**config.mk**
```make
export PLATFORM = ihp-sg13g2
export DESIGN_NAME = operand_entry_flat
export DESIGN_NICKNAME = d
export VERILOG_FILES = /design/src/rtl/operand_entry_pkg.sv /design/src/rtl/operand_entry_if.sv /design/src/rtl/operand_entry_key_debounce.sv /design/src/rtl/operand_entry.sv /design/src/flat_wrapper.sv
export SDC_FILE = /design/constraint.sdc
export NUM_CORES = 1
export LEC_CHECK = 0
export BUFFER_PORTS_ARGS = -buffer_cell sg13g2_buf_2
export CAP_MARGIN = 10
export CORE_AREA = 17 17 152 155
export CTS_CLUSTER_SIZE = 6
export DETAILED_ROUTE_END_ITERATION = 12
export DIE_AREA = 0 0 169 172
export GPL_TIMING_DRIVEN = 0
export SLEW_MARGIN = 0
export SYNTH_ARGS = -nofsm -noshare
export SYNTH_HDL_FRONTEND = slang
export SYNTH_HIERARCHICAL = 1
export SYNTH_SLANG_ARGS = --single-unit
```
**constraint.sdc**
```tcl
create_clock -name clk -period 1.8 [get_ports clk]
set_clock_uncertainty 0.2 [all_clocks]
set_input_delay 0.54 -clock clk [delete_from_list [all_inputs] [get_ports clk]]
set_output_delay 0.54 -clock clk [all_outputs]
set_load 0.05 [all_outputs]
```
**src/rtl/operand_entry_pkg.sv**
```systemverilog
// Shared encodings for operand entry and the comparison block it feeds.
// Latency: n/a (types and constants only); backpressure: n/a.
package operand_entry_pkg;

    localparam int VAL_W = 4;
    localparam int OP_W  = 2;

    typedef enum logic [1:0] {
        S_X    = 2'b00,
        S_Y    = 2'b01,
        S_OP   = 2'b10,
        S_SHOW = 2'b11
    } state_e;

    typedef enum logic [OP_W-1:0] {
        OP_EQ  = 2'b00,
        OP_GT  = 2'b01,
        OP_LT  = 2'b10,
        OP_MAX = 2'b11
    } op_e;

    typedef struct packed {
        logic [VAL_W-1:0] x;
        logic [VAL_W-1:0] y;
        op_e              operation;
    } operand_set_t;

    localparam operand_set_t SET_CLEAR = '0;

    // The operation code rides on the low switch bits.
    function automatic op_e op_from_sw(input logic [VAL_W-1:0] sw);
        return op_e'(sw[OP_W-1:0]);
    endfunction

endpackage

```
**src/rtl/operand_entry_if.sv**
```systemverilog
// Board-side keys/switches in, captured operand set and status out.
// Latency: n/a (wiring only); backpressure: none, outputs are level-held.
interface operand_entry_if;
    import operand_entry_pkg::*;

    logic [VAL_W-1:0] sw;
    logic             enter_n;
    logic             cancel_n;
    logic [VAL_W-1:0] x;
    logic [VAL_W-1:0] y;
    logic [OP_W-1:0]  operation;
    logic             valid;
    logic             new_set;
    logic [1:0]       stage;

    modport master (
        output sw, enter_n, cancel_n,
        input  x, y, operation, valid, new_set, stage
    );

    modport slave (
        input  sw, enter_n, cancel_n,
        output x, y, operation, valid, new_set, stage
    );

endinterface

```
**src/rtl/operand_entry_key_debounce.sv**
```systemverilog
// Synchronizes and debounces one active-low key, emitting a one-cycle press pulse.
// Latency: 2 + DEBOUNCE_CYCLES cycles from a held edge; backpressure: none.
module key_debounce #(
    parameter int DEBOUNCE_CYCLES = 500000,
    parameter int CNT_W           = 20
) (
    input  logic clk,
    input  logic rst_n,
    input  logic key_n,
    output logic press
);

    localparam logic [CNT_W-1:0] CNT_LAST = CNT_W'(DEBOUNCE_CYCLES - 1);

    logic             meta_q, meta_d;
    logic             sync_q, sync_d;
    logic             stable_q, stable_d;
    logic             press_q, press_d;
    logic [CNT_W-1:0] cnt_q, cnt_d;

    always_comb begin
        meta_d   = key_n;
        sync_d   = meta_q;
        stable_d = stable_q;
        cnt_d    = cnt_q;
        press_d  = 1'b0;
        if (sync_q == stable_q) begin
            cnt_d = '0;
        end else if (cnt_q == CNT_LAST) begin
            stable_d = sync_q;
            cnt_d    = '0;
            // Only the released->pressed transition is an event.
            press_d  = stable_q & ~sync_q;
        end else begin
            cnt_d = cnt_q + 1'b1;
        end
    end

    always_ff @(posedge clk or negedge rst_n) begin
        if (!rst_n) begin
            meta_q   <= 1'b1;
            sync_q   <= 1'b1;
            stable_q <= 1'b1;
            cnt_q    <= '0;
            press_q  <= 1'b0;
        end else begin
            meta_q   <= meta_d;
            sync_q   <= sync_d;
            stable_q <= stable_d;
            cnt_q    <= cnt_d;
            press_q  <= press_d;
        end
    end

    assign press = press_q;

endmodule

```
**src/rtl/operand_entry.sv**
```systemverilog
// Sequences x, y, operation capture from debounced enter/cancel keys.
// Latency: outputs update one cycle after a press pulse; backpressure: none.
module operand_entry
    import operand_entry_pkg::*;
#(
    parameter int DEBOUNCE_CYCLES = 500000,
    parameter int CNT_W           = 20
) (
    input  logic            clk,
    input  logic            rst_n,
    operand_entry_if.slave  bus
);

    logic enter_evt;
    logic cancel_evt;

    key_debounce #(
        .DEBOUNCE_CYCLES (DEBOUNCE_CYCLES),
        .CNT_W           (CNT_W)
    ) u_enter (
        .clk   (clk),
        .rst_n (rst_n),
        .key_n (bus.enter_n),
        .press (enter_evt)
    );

    key_debounce #(
        .DEBOUNCE_CYCLES (DEBOUNCE_CYCLES),
        .CNT_W           (CNT_W)
    ) u_cancel (
        .clk   (clk),
        .rst_n (rst_n),
        .key_n (bus.cancel_n),
        .press (cancel_evt)
    );

    state_e       state_q, state_d;
    operand_set_t set_q, set_d;
    logic         valid_q, valid_d;
    logic         new_set_q, new_set_d;

    always_comb begin
        state_d   = state_q;
        set_d     = set_q;
        valid_d   = valid_q;
        new_set_d = 1'b0;
        // Cancel outranks a coincident enter.
        if (cancel_evt) begin
            state_d = S_X;
            set_d   = SET_CLEAR;
            valid_d = 1'b0;
        end else if (enter_evt) begin
            unique case (state_q)
                S_X: begin
                    set_d.x = bus.sw;
                    state_d = S_Y;
                end
                S_Y: begin
                    set_d.y = bus.sw;
                    state_d = S_OP;
                end
                S_OP: begin
                    set_d.operation = op_from_sw(bus.sw);
                    valid_d         = 1'b1;
                    new_set_d       = 1'b1;
                    state_d         = S_SHOW;
                end
                S_SHOW: begin
                    valid_d = 1'b0;
                    state_d = S_X;
                end
                default: state_d = S_X;
            endcase
        end
    end

    always_ff @(posedge clk or negedge rst_n) begin
        if (!rst_n) begin
            state_q   <= S_X;
            set_q     <= SET_CLEAR;
            valid_q   <= 1'b0;
            new_set_q <= 1'b0;
        end else begin
            state_q   <= state_d;
            set_q     <= set_d;
            valid_q   <= valid_d;
            new_set_q <= new_set_d;
        end
    end

    assign bus.x         = set_q.x;
    assign bus.y         = set_q.y;
    assign bus.operation = set_q.operation;
    assign bus.valid     = valid_q;
    assign bus.new_set   = new_set_q;
    assign bus.stage     = state_q;

endmodule

```
**src/flat_wrapper.sv**
```systemverilog
// flat-port wrapper written by rule: the top's interface ports become plain ports
module operand_entry_flat import operand_entry_pkg::*;
#(
    parameter int DEBOUNCE_CYCLES = 500000,
    parameter int CNT_W           = 20
)
  (clk, rst_n, bus_sw, bus_enter_n, bus_cancel_n, bus_x, bus_y, bus_operation, bus_valid, bus_new_set, bus_stage);
  operand_entry_if bus_i ();
  input  logic clk;
  input  logic rst_n;
  input wire logic [$bits(bus_i.sw)-1:0] bus_sw;
  input wire logic [$bits(bus_i.enter_n)-1:0] bus_enter_n;
  input wire logic [$bits(bus_i.cancel_n)-1:0] bus_cancel_n;
  output wire logic [$bits(bus_i.x)-1:0] bus_x;
  output wire logic [$bits(bus_i.y)-1:0] bus_y;
  output wire logic [$bits(bus_i.operation)-1:0] bus_operation;
  output wire logic [$bits(bus_i.valid)-1:0] bus_valid;
  output wire logic [$bits(bus_i.new_set)-1:0] bus_new_set;
  output wire logic [$bits(bus_i.stage)-1:0] bus_stage;
  assign bus_i.sw = bus_sw;
  assign bus_i.enter_n = bus_enter_n;
  assign bus_i.cancel_n = bus_cancel_n;
  assign bus_x = bus_i.x;
  assign bus_y = bus_i.y;
  assign bus_operation = bus_i.operation;
  assign bus_valid = bus_i.valid;
  assign bus_new_set = bus_i.new_set;
  assign bus_stage = bus_i.stage;
  operand_entry #(.DEBOUNCE_CYCLES(DEBOUNCE_CYCLES), .CNT_W(CNT_W)) u_core (.clk(clk), .rst_n(rst_n), .bus(bus_i));
endmodule
```
==> summary.md, run 1 <==
| Metric | Value |
|---|---|
| Antenna-violating nets left | 0 |
| Top Ports | 22 |
| Post_cts resized | 0 |
| CTS Root Cell | buf_4 |
| Global Route Usage Sum | 4.072% |
| Row count | 36 |
| Die Wd | 169 um |
| Place WS | -0.001793 ns |
| CP max FO | 8 |
| IO Port Bufs | 21 |
| XOR/XNOR share of the synthesized area | 6.235% |
| WP data arrival | 1.55 ns |
| Grt total ovfl | 0 |
| VDD IR max | 5.532 mV |
| Register Area | 3037 sq um |
| Global-route wire length before repair | 13.74 mm |
| Compound-Gate Fraction of Synth Area | 7.184% |
| Crit. End Element | flop |
| Synth cell types | 30 |
| Largest family of logic cells by synthesized area | simple AND/OR/NAND/NOR gates |
| Simple-Gate Fraction of Synth Area | 22.26% |
| Cells after Synth | 279 |
| Syn avg cell area | 19.19 sq um |
| Register area share after synthesis | 56.73% |
| Worst-Skew Late Latency | 0.32 ns |
| Max-fanout violation count | 1 |
| Final wirelength | 7.970 mm |
| Mapped Area | 5354 sq um |
| Slew of the pin with the lowest slew margin | 0.2429 ns |
| Clk slew on worst S/H paths | 0.03 ns |
| Critical Path RT | 1.77 ns |
| Synthesized flop and latch total | 62 |
| Multi-input logic area | 2128 sq um |
| Period utilization | 87.69% |
| Antenna violations before repair | 0 |
| Clk sinks | 62 |
| Failing checks | fanout limit |
| Tap Cells | 0 |
| Syn nets | 287 |
| Max clock buf depth | 2 |
| Tmin final | 1.578 ns |
| CP Class | flop to flop |
| H-tree depth | 4 |
| Max-cap violations | 0 |
| CTS tree | done |
| Cell Pwr Density | 493.8 nW/um^2 |
| Final Hold Vio Count | 0 |
| Share of cells above drive strength 1 | 14.79% |
| WL per Instance | 23.58 um |
| Post-route worst setup slack | 0.2216 ns |
| Yosys warning count | 6 |
| Max Freq | 633.6 MHz |
| Leakage power | 791.0 nW |
| CORE AREA | 18290 sq um |
| DRC | 0 |
| Layout net count | 346 |
| Initial core utilization | 29.28% |
| Pin count of the biggest net entering global routing | 17 |
| Filler cells | 1180 |
| Post-CTS setup buffer count | 0 |
| P&R area growth vs syn | 13.83% |
| RSZ-0062 raised after global routing | false |
| Vias in the first global route | 2296 |
| Hold Crit Class | flop to flop |
| Slew headroom | 90.31% |
| Vias per Instance | 6.322 |
| Full die area | 29070 sq um |
| Vias post-DR | 2137 |
| Pre-antenna DRT Iters | 4 |
| Gp weighted congestion | 0.4355 |
| Detailed Place HPWL | 5.926 mm |
| Final setup fails | 0 |
| Startpoint types | flop |
| Initial DRC Count | 112 |
| Antenna diodes | 0 |
| Slew Viols, Final | 0 |
| Num CTS Buffers | 17 |
| Outcome | complete, but fails checks |
| Hold Slack | 0.001282 ns |
| Multiplexer share of the synthesized area | 4.066% |
| Die height | 172 um |
| Power after layout | 3.009 mW |
[cells in the final DEF, fill, tap and decap left out, drive strengths merged]
master,count
nor4,6
nand4,10
and2,2
nand2b,6
or3,16
buf,67
and3,2
nand2,8
dlygate4sd3,1
nand3,15
mux2,12
inv,16
or2,2
and4,4
o21ai,17
xor2,10
nor3,5
nor2,24
nand3b,1
or4,4
nor2b,16
a221oi,10
a21o,1
a21oi,8
dfrbpq,62
xnor2,13
[synthesized netlist by cell type]
cell      instances  area (sq um)
a21o_1            1         12.70
a21oi_1           8         72.58
a221oi_1         10         145.2
and2_1            2         18.14
and3_1            2         25.40
and4_1            4         58.06
buf_1             4         29.03
buf_2             4         36.29
buf_4             3         43.55
dfrbpq_1         62          3037
inv_1            12         65.32
inv_2             2         14.52
mux2_1           12         217.7
nand2_1           8         58.06
nand2b_1          6         54.43
nand3_1          15         136.1
nand3b_1          1         12.70
nand4_1          10         108.9
nor2_1           24         174.2
nor2b_1          16         145.2
nor3_1            4         36.29
nor3_2            1         16.33
nor4_1            6         65.32
o21ai_1          17         154.2
or2_1             2         18.14
or3_1            14         177.8
or3_2             2         29.03
or4_1             4         58.06
xnor2_1          13         188.7
xor2_1           10         145.2
[worst max-delay path, cell delays in order (launching register included)]
cell and delay (ns):
dfrbpq_1 0.23, nand4_1 0.19, or4_1 0.27, buf_4 0.09, buf_1 0.13, or3_1 0.17
a221oi_1 0.15
[worst paths after layout]
kind                                               startpoint                                   to  slack (ns)  cells after the start
max in group asynchronous                               rst_n      u_core/bus.stage[0]$_DFFE_PN0P_        0.34                      5
setup reg to reg           u_core/u_cancel/cnt_q[0]$_DFF_PN0_  u_core/u_cancel/cnt_q[17]$_DFF_PN0_        0.22                      6
min in group asynchronous                               rst_n    u_core/u_enter/cnt_q[6]$_DFF_PN0_        0.31                      2
hold reg to reg              u_core/u_cancel/meta_q$_DFF_PN1_     u_core/u_cancel/sync_q$_DFF_PN1_       0.001                      0
setup / recovery           u_core/u_cancel/cnt_q[0]$_DFF_PN0_  u_core/u_cancel/cnt_q[17]$_DFF_PN0_        0.22                      6
hold / removal               u_core/u_cancel/meta_q$_DFF_PN1_     u_core/u_cancel/sync_q$_DFF_PN1_       0.001                      0
[power breakdown]
group / total (mW) / switching [mW] / internal, mW
Sequential: 1.89 / 0.0113 / 1.88
Clock: 1.04 / 0.370 / 0.671
Combinational: 0.0781 / 0.0499 / 0.0281
[layer usage]
layer / vias to the layer above / wire length, um / global-route usage [%]
Metal1: 1152 / - / -
Metal2: 975 / 4644 / 10.90
Metal3: 10 / 3312 / 6.021
Metal4: 0 / 13 / 0
Metal5: - / 0 / 0
[cell type report]
cell class | instances | area share, %
Clock inverter | 2 | 0.1786
Sequential cell | 62 | 49.84
Clock buffer | 17 | 6.430
Buffer | 11 | 1.786
Timing Repair Buffer | 40 | 5.537
Inverter | 14 | 1.310
Multi-Input combinational cell | 192 | 34.92
[stage by stage]
stage	utilization [%]	TNS (ns)	area, sq um	cells
2_1_floorplan	-	0	5354	279
3_3_place_gp	30.32	0	5545	300
3_5_place_dp	31.03	-0.01083	5675	318
4_1_cts	33.32	0	6095	338
5_1_grt	33.32	0	6095	338
6_report	33.32	0	6095	338
[logic make-up after synthesis]
logic type      count (synthesis)
simple gates                  121
flops                          62
compound gates                 36
buf+inv                        25
xor+xnor                       23
mux                            12
[flip-flops by register name (all words and copies together) (netlist names)]
| register | cells |
|---|---|
| u_core/u_cancel/cnt_q | 20 |
| u_core/u_enter/cnt_q | 20 |
| u_core/bus.x | 4 |
| u_core/bus.y | 4 |
| u_core/bus.operation | 2 |
| u_core/bus.stage | 2 |
| u_core/bus.new_set | 1 |
| u_core/bus.valid | 1 |
| u_core/u_cancel/meta_q | 1 |
| u_core/u_cancel/press | 1 |
| u_core/u_cancel/stable_q | 1 |
| u_core/u_cancel/sync_q | 1 |
| u_core/u_enter/meta_q | 1 |
| u_core/u_enter/press | 1 |
| u_core/u_enter/stable_q | 1 |
| u_core/u_enter/sync_q | 1 |
[timing repair]
action,4_1_cts,5_1_grt
hold buffers,1,0
setup endpoints to repair,0,0
endpoints found under the hold margin,1,0
Note: power is estimated with default switching activity, not from simulation.
==> run 2: changes to the inputs <==
- HOLD_SLACK_MARGIN: unset -> 0.05
==> summary.md, run 2 (same netlist as run 1, synthesis figures left out) <==
| Metric | Value |
|---|---|
| Outcome | complete, but fails checks |
| Failing checks | fanout limit |
| CP Class | flop to flop |
| Comb power frac | 2.6% |
| Vias in the first global route | 2297 |
| Metal3 Wirelength | 3.304 mm |
| Commonest non-fill, non-tap cell in the layout | dfrbpq_1 |
| Max-cap violations | 0 |
| Post-CTS setup buffer count | 0 |
| Hold Buf Count CTS | 2 |
| Die Wd | 169 um |
| Pre-antenna DRT Iters | 4 |
| Post-route worst setup slack | 0.2216 ns |
| Tap Cells | 0 |
| Grt total ovfl | 0 |
| Share of cells above drive strength 1 | 14.75% |
| Vias per Instance | 6.304 |
| Antenna-violating nets left | 0 |
| Top Registers | u_core/u_cancel/cnt_q: 20 flops, u_core/u_enter/cnt_q: 20 flops |
| Critical Path RT | 1.77 ns |
| Initial core utilization | 29.28% |
| RSZ-0062 raised after global routing | false |
| Final wirelength | 8.000 mm |
| Vias post-DR | 2137 |
| Period utilization | 87.69% |
| CTS Root Cell | buf_4 |
| Cell Pwr Density | 492.6 nW/um^2 |
| CP max FO | 8 |
| WL Metal2 | 4.659 mm |
| VDD IR max | 5.535 mV |
| Worst-Skew Late Latency | 0.32 ns |
| Slew of the pin with the lowest slew margin | 0.2388 ns |
| Sw Ratio | 14.32% |
| CTS tree | done |
| Slew headroom | 90.48% |
| Post_cts resized | 0 |
| CP peak stage delay | 0.27 ns |
| Full die area | 29070 sq um |
| Startpoint types | flop |
| Clk slew on worst S/H paths | 0.03 ns |
| Hold Crit Class | flop to flop |
| Crit. End Element | flop |
| Clk sinks | 62 |
| Switching Power | 0.4312 mW |
| Cell Chain, Critical Path | nand4_1 > or4_1 > buf_4 > buf_1 > or3_1 > a221oi_1 |
| Multi-input logic area | 2128 sq um |
| Die height | 172 um |
| WP data arrival | 1.55 ns |
| Metal4 WL | 35 um |
| Commonest non-fill, non-tap cells in the layout | 62 x dfrbpq_1, 25 x buf_2, 24 x nor2_1 |
| IO Port Bufs | 21 |
| Detailed Place HPWL | 5.926 mm |
| Gp weighted congestion | 0.4355 |
| Layout net count | 347 |
| Global-route wire length before repair | 13.76 mm |
| Tmin final | 1.578 ns |
| CORE AREA | 18290 sq um |
| Register Area | 3037 sq um |
| Global Route Usage Sum | 4.079% |
| Filler cells | 1179 |
| Hold Slack | 0.1137 ns |
| Antenna diodes | 0 |
| Slowest CP cell | or4_1 |
| Pin count of the biggest net entering global routing | 17 |
| P&R area growth vs syn | 14.13% |
| Antenna violations before repair | 0 |
| Sequential share of power | 62.8% |
| Place WS | -0.001793 ns |
| Max Freq | 633.6 MHz |
| Num CTS Buffers | 17 |
| Top Ports | 22 |
| Clock power share | 34.6% |
| Leakage power | 790.2 nW |
| WL per Instance | 23.60 um |
| Max-fanout violation count | 1 |
| Initial DRC Count | 116 |
| Slew Viols, Final | 0 |
| Max clock buf depth | 2 |
| Setup_tns | 0 ns |
| Final Hold Vio Count | 0 |
| H-tree depth | 4 |
| Row count | 36 |
| Final setup fails | 0 |
| DRC | 0 |
| Internal | 2.578 mW |
-- run 2: power by group through the flow --
stage               Clock [mW]  Sequential, mW  Combinational (mW)
floorplan                    0            1.92              0.0262
global placement             0            1.91              0.0704
detailed placement           0            1.91              0.0780
CTS                       1.06            1.89              0.0813
global route              1.13            1.89              0.0884
finish                    1.04            1.89              0.0794
-- run 2: area by class of cell --
class,instances,share of cell area (%)
Buffer,11,1.781
Clock buffer,17,6.413
Clock inverter,2,0.1781
Inverter,14,1.306
Multi-Input combinational cell,192,34.83
Sequential cell,62,49.70
Timing Repair Buffer,41,5.790
-- run 2: through the flow --
| step | area [sq um] | util [%] | power [mW] | cells |
|---|---|---|---|---|
| detailed placement | 5675 | 31.03 | 1.985 | 318 |
| CTS | 6111 | 33.41 | 3.033 | 339 |
| global placement | 5545 | 30.32 | 1.978 | 300 |
| floorplan | 5354 | - | 1.943 | 279 |
| finish | 6111 | 33.41 | 3.010 | 339 |
| global route | 6111 | 33.41 | 3.107 | 339 |
-- run 2: worst paths after layout --
| check | from | endpoint | slack, ns | depth (start not counted) |
|---|---|---|---|---|
| max | u_core/u_cancel/cnt_q[0]$_DFF_PN0_ | u_core/u_cancel/cnt_q[17]$_DFF_PN0_ | 0.22 | 6 |
| min | u_core/u_cancel/cnt_q[19]$_DFF_PN0_ | u_core/u_cancel/cnt_q[19]$_DFF_PN0_ | 0.11 | 2 |
| max reg2reg | u_core/u_cancel/cnt_q[0]$_DFF_PN0_ | u_core/u_cancel/cnt_q[17]$_DFF_PN0_ | 0.22 | 6 |
| min reg2reg | u_core/u_cancel/cnt_q[19]$_DFF_PN0_ | u_core/u_cancel/cnt_q[19]$_DFF_PN0_ | 0.11 | 2 |
| max in group asynchronous | rst_n | u_core/bus.stage[0]$_DFFE_PN0P_ | 0.34 | 5 |
| min in group asynchronous | rst_n | u_core/u_enter/cnt_q[6]$_DFF_PN0_ | 0.31 | 2 |
-- run 2: layer usage --
layer   part of all wire [%]  global-route usage, %  vias to the layer above
Metal1                     -                      -                     1154
Metal2                    58                  10.93                      968
Metal3                    41                  6.021                       15
Metal4                  0.44                      0                        0
Metal5                     0                      0                        -
-- run 2: critical path, delay by kind of cell, from the launching register on --
kind,cells,cell delay [ns]
buffers and inverters,2,0.22
flip-flops,1,0.23
AND/OR/NAND/NOR,3,0.63
AO/OA/AOI/OAI,1,0.15
==> run 3: changes to the inputs <==
- ABC_AREA: unset -> 1
- CORE_AREA: 17 17 152 155 -> 17 17 173 130
- DIE_AREA: 0 0 169 172 -> 0 0 190 147
==> summary.md, run 3 <==
| Metric | Value |
|---|---|
| CP Class | flop to flop |
| WP data arrival | 1.69 ns |
| Clk sinks | 62 |
| Crit path to | u_core/u_enter/cnt_q[17]$_DFF_PN0_ |
| Layout net count | 415 |
| Post-route worst setup slack | 0.06848 ns |
| XOR/XNOR share of the synthesized area | 0.5778% |
| Multiplexer share of the synthesized area | 0% |
| Failing checks | fanout limit |
| Cells after Synth | 305 |
| Share of cells above drive strength 1 | 19.41% |
| Clock power share | 48.8% |
| IO Port Bufs | 21 |
| Full die area | 27930 sq um |
| Vias in the first global route | 2374 |
| Max-cap violations | 0 |
| DRC | 0 |
| Non-Filler Instances | 407 |
| Antenna-violating nets left | 0 |
| Gp weighted congestion | 0.4432 |
| Pin count of the biggest net entering global routing | 17 |
| Place WS | -0.2392 ns |
| Worst r2r path cells | 12 |
| Yosys warning count | 6 |
| Max-fanout violation count | 1 |
| Main synth FF type | dfrbpq_1 |
| Die Wd | 190 um |
| Hold Crit Start | u_core/u_cancel/stable_q$_DFFE_PN1P_ |
| Antenna violations before repair | 0 |
| RSZ-0062 raised after global routing | true |
| Compound-Gate Fraction of Synth Area | 1.445% |
| Vias post-DR | 2247 |
| Global-route wire length before repair | 13.50 mm |
| Register area share after synthesis | 60.46% |
| Pre-antenna DRT Iters | 4 |
| Simple-Gate Fraction of Synth Area | 31.49% |
| Most common cell in the synthesized netlist | dfrbpq_1 |
| Commonest non-fill, non-tap cell in the layout | buf_1 |
| Dpl cells | 340 |
| WL per Instance | 20.05 um |
| Outcome | complete, but fails checks |
| Sw Ratio | 14.42% |
| Fin area | 6505 sq um |
| Slew of the pin with the lowest slew margin | 0.2752 ns |
| Slew headroom | 89.03% |
| Largest family of logic cells by synthesized area | simple AND/OR/NAND/NOR gates |
| Setup_tns | 0 ns |
| Switching Power | 0.5387 mW |
| Synth cell types | 22 |
| R2r startpoint | u_core/u_enter/cnt_q[0]$_DFF_PN0_ |
| CTS tree | done |
| Final Hold Vio Count | 0 |
| Area leader, netlist | dfrbpq_1 |
| Slew Viols, Final | 0 |
| Sequential share of power | 49.6% |
| Row count | 29 |
| CP max FO | 3 |
| VDD IR max | 10.05 mV |
| Internal | 3.197 mW |
| P&R area growth vs syn | 29.47% |
| Die height | 147 um |
| Leakage power | 702.0 nW |
| Crit. End Element | flop |
| Final wirelength | 8.159 mm |
| Num CTS Buffers | 17 |
| Initial core utilization | 29.47% |
| Metal4 WL | 84 um |
| Reg-to-Reg End | u_core/u_enter/cnt_q[17]$_DFF_PN0_ |
| Antenna diodes | 0 |
| Initial DRC Count | 75 |
| Clk slew on worst S/H paths | 0.03 ns |
| Syn avg cell area | 16.47 sq um |
| CORE AREA | 17050 sq um |
| Tap Cells | 0 |
| First element of the critical path | u_core/u_enter/cnt_q[0]$_DFF_PN0_ |
| Area share of the largest cell type after synthesis | 60.46% |
| Hold Crit Class | flop to flop |
| Detailed Place HPWL | 5.551 mm |
| Startpoint types | flop |
| Reg2Reg Setup Slack | 0.07 ns |
| Period utilization | 96.20% |
| Metal3 Wirelength | 3.765 mm |
| Tmin final | 1.732 ns |
| Critical Path RT | 1.76 ns |
| H-tree depth | 4 |
| CTS Root Cell | buf_8 |
| Final setup fails | 0 |
| Global Route Usage Sum | 4.260% |
| Top layer in use | Metal4 |
| Syn nets | 313 |
| Top post-synthesis cells by area | dfrbpq_1 60%, nor2_1 7.7%, nor3_1 5.8% |
| Post-Place Cell Area | 5316 sq um |
| Synth top cells by count | 62 x dfrbpq_1, 53 x nor2_1, 44 x inv_1 |
| Vias per Instance | 5.521 |
| Max Freq | 577.5 MHz |
| Comb power frac | 1.6% |
| Mapped Area | 5024 sq um |
| Grt total ovfl | 0 |
| Top Ports | 22 |
| Final Util | 38.15% |
| Commonest non-fill, non-tap cells in the layout | 60 x buf_1, 55 x dfrbpq_1, 52 x nor2_1 |
| Max clock buf depth | 2 |
| Synthesized flop and latch total | 62 |
| WL Metal2 | 4.309 mm |
| Cell Pwr Density | 574.4 nW/um^2 |
| Worst-Skew Late Latency | 0.29 ns |
| Top Registers | u_core/u_cancel/cnt_q: 20 flops, u_core/u_enter/cnt_q: 20 flops |
==> run 3: cell count changes after synthesis, moves of 10 or more <==
| cell | previous run | this run |
|---|---|---|
| a221oi_1 | 10 | 0 |
| inv_1 | 12 | 44 |
| mux2_1 | 12 | 0 |
| nand2_1 | 8 | 36 |
| nand3_1 | 15 | 26 |
| nor2_1 | 24 | 53 |
| nor2b_1 | 16 | 6 |
| nor3_1 | 4 | 32 |
| o21ai_1 | 17 | 6 |
| or3_1 | 14 | 0 |
| xnor2_1 | 13 | 0 |
==> run 3: worst max-delay path, cell delays in order (launching register included) <==
cell and delay, ns:
dfrbpq_2 0.19, nand2_2 0.06, nor3_2 0.11, nand4_1 0.16
nor3_2 0.12, nand3_1 0.13, nor3_2 0.10, nand3_1 0.14
buf_2 0.12, nor2_2 0.07, and2_1 0.11, nor2_1 0.03
nor3_1 0.07
==> run 3: how the worst min path moves through the flow <==
stage,cells after the start,end
floorplan,0,u_core/u_cancel/sync_q$_DFF_PN1_
global placement,0,u_core/u_cancel/sync_q$_DFF_PN1_
detailed placement,0,u_core/u_cancel/sync_q$_DFF_PN1_
CTS,1,u_core/u_enter/cnt_q[0]$_DFF_PN0_
global route,1,u_core/u_cancel/press$_DFF_PN0_
finish,1,u_core/u_cancel/press$_DFF_PN0_
==> run 3: power by group through the flow <==
stage | Combinational [mW] | Sequential, mW | Clock (mW)
after CTS | 0.0586 | 1.85 | 1.84
after global placement | 0.0461 | 1.86 | 0
after global routing | 0.0683 | 1.85 | 1.91
after floorplan | 0.0185 | 1.86 | 0
final | 0.0602 | 1.85 | 1.82
after detailed placement | 0.0544 | 1.86 | 0
==> run 3: cells by family (layout without fill, tap and decap cells) <==
family | count (synthesis) | in the layout
and+or+nand+nor | 181 | 181
DFF | 62 | 62
buffers and inverters | 52 | 154
AOI/OAI and AO/OA | 8 | 8
xor gates and xnor gates | 2 | 2
==> run 3: final cells by class <==
cell class / instances / area (sq um)
plain buffers: 3 / 23.59
clock buffers: 17 / 749.3
clock inverters: 2 / 10.89
fillers: 1050 / 10540
inverters: 49 / 286.7
multi-input cells: 191 / 1716
flip-flops and latches: 62 / 3050
repair buffers: 83 / 667.7
==> run 3: metrics by stage <==
| stage | total power, mW | hold slack (ns) |
|---|---|---|
| detailed placement | 1.918 | -0.01379 |
| global route | 3.825 | 0.1016 |
| global placement | 1.910 | -0.01504 |
| floorplan | 1.882 | -0.01642 |
| CTS | 3.749 | 0.06772 |
| finish | 3.736 | 0.08064 |
==> run 3: routing by layer <==
| layer | global-route usage [%] | vias to the layer above |
|---|---|---|
| Metal3 | 7.548 | 19 |
| Metal1 | - | 1232 |
| Metal4 | 0 | 0 |
| Metal5 | 0 | - |
| Metal2 | 9.713 | 996 |
==> run 3: what timing repair did <==
item	in CTS	in global routing
setup buffers	43	8
endpoints found under the setup margin	10	27
pin swaps	17	23
gates resized for setup	2	14
hold buffers	2	0
endpoints found under the hold margin	2	0
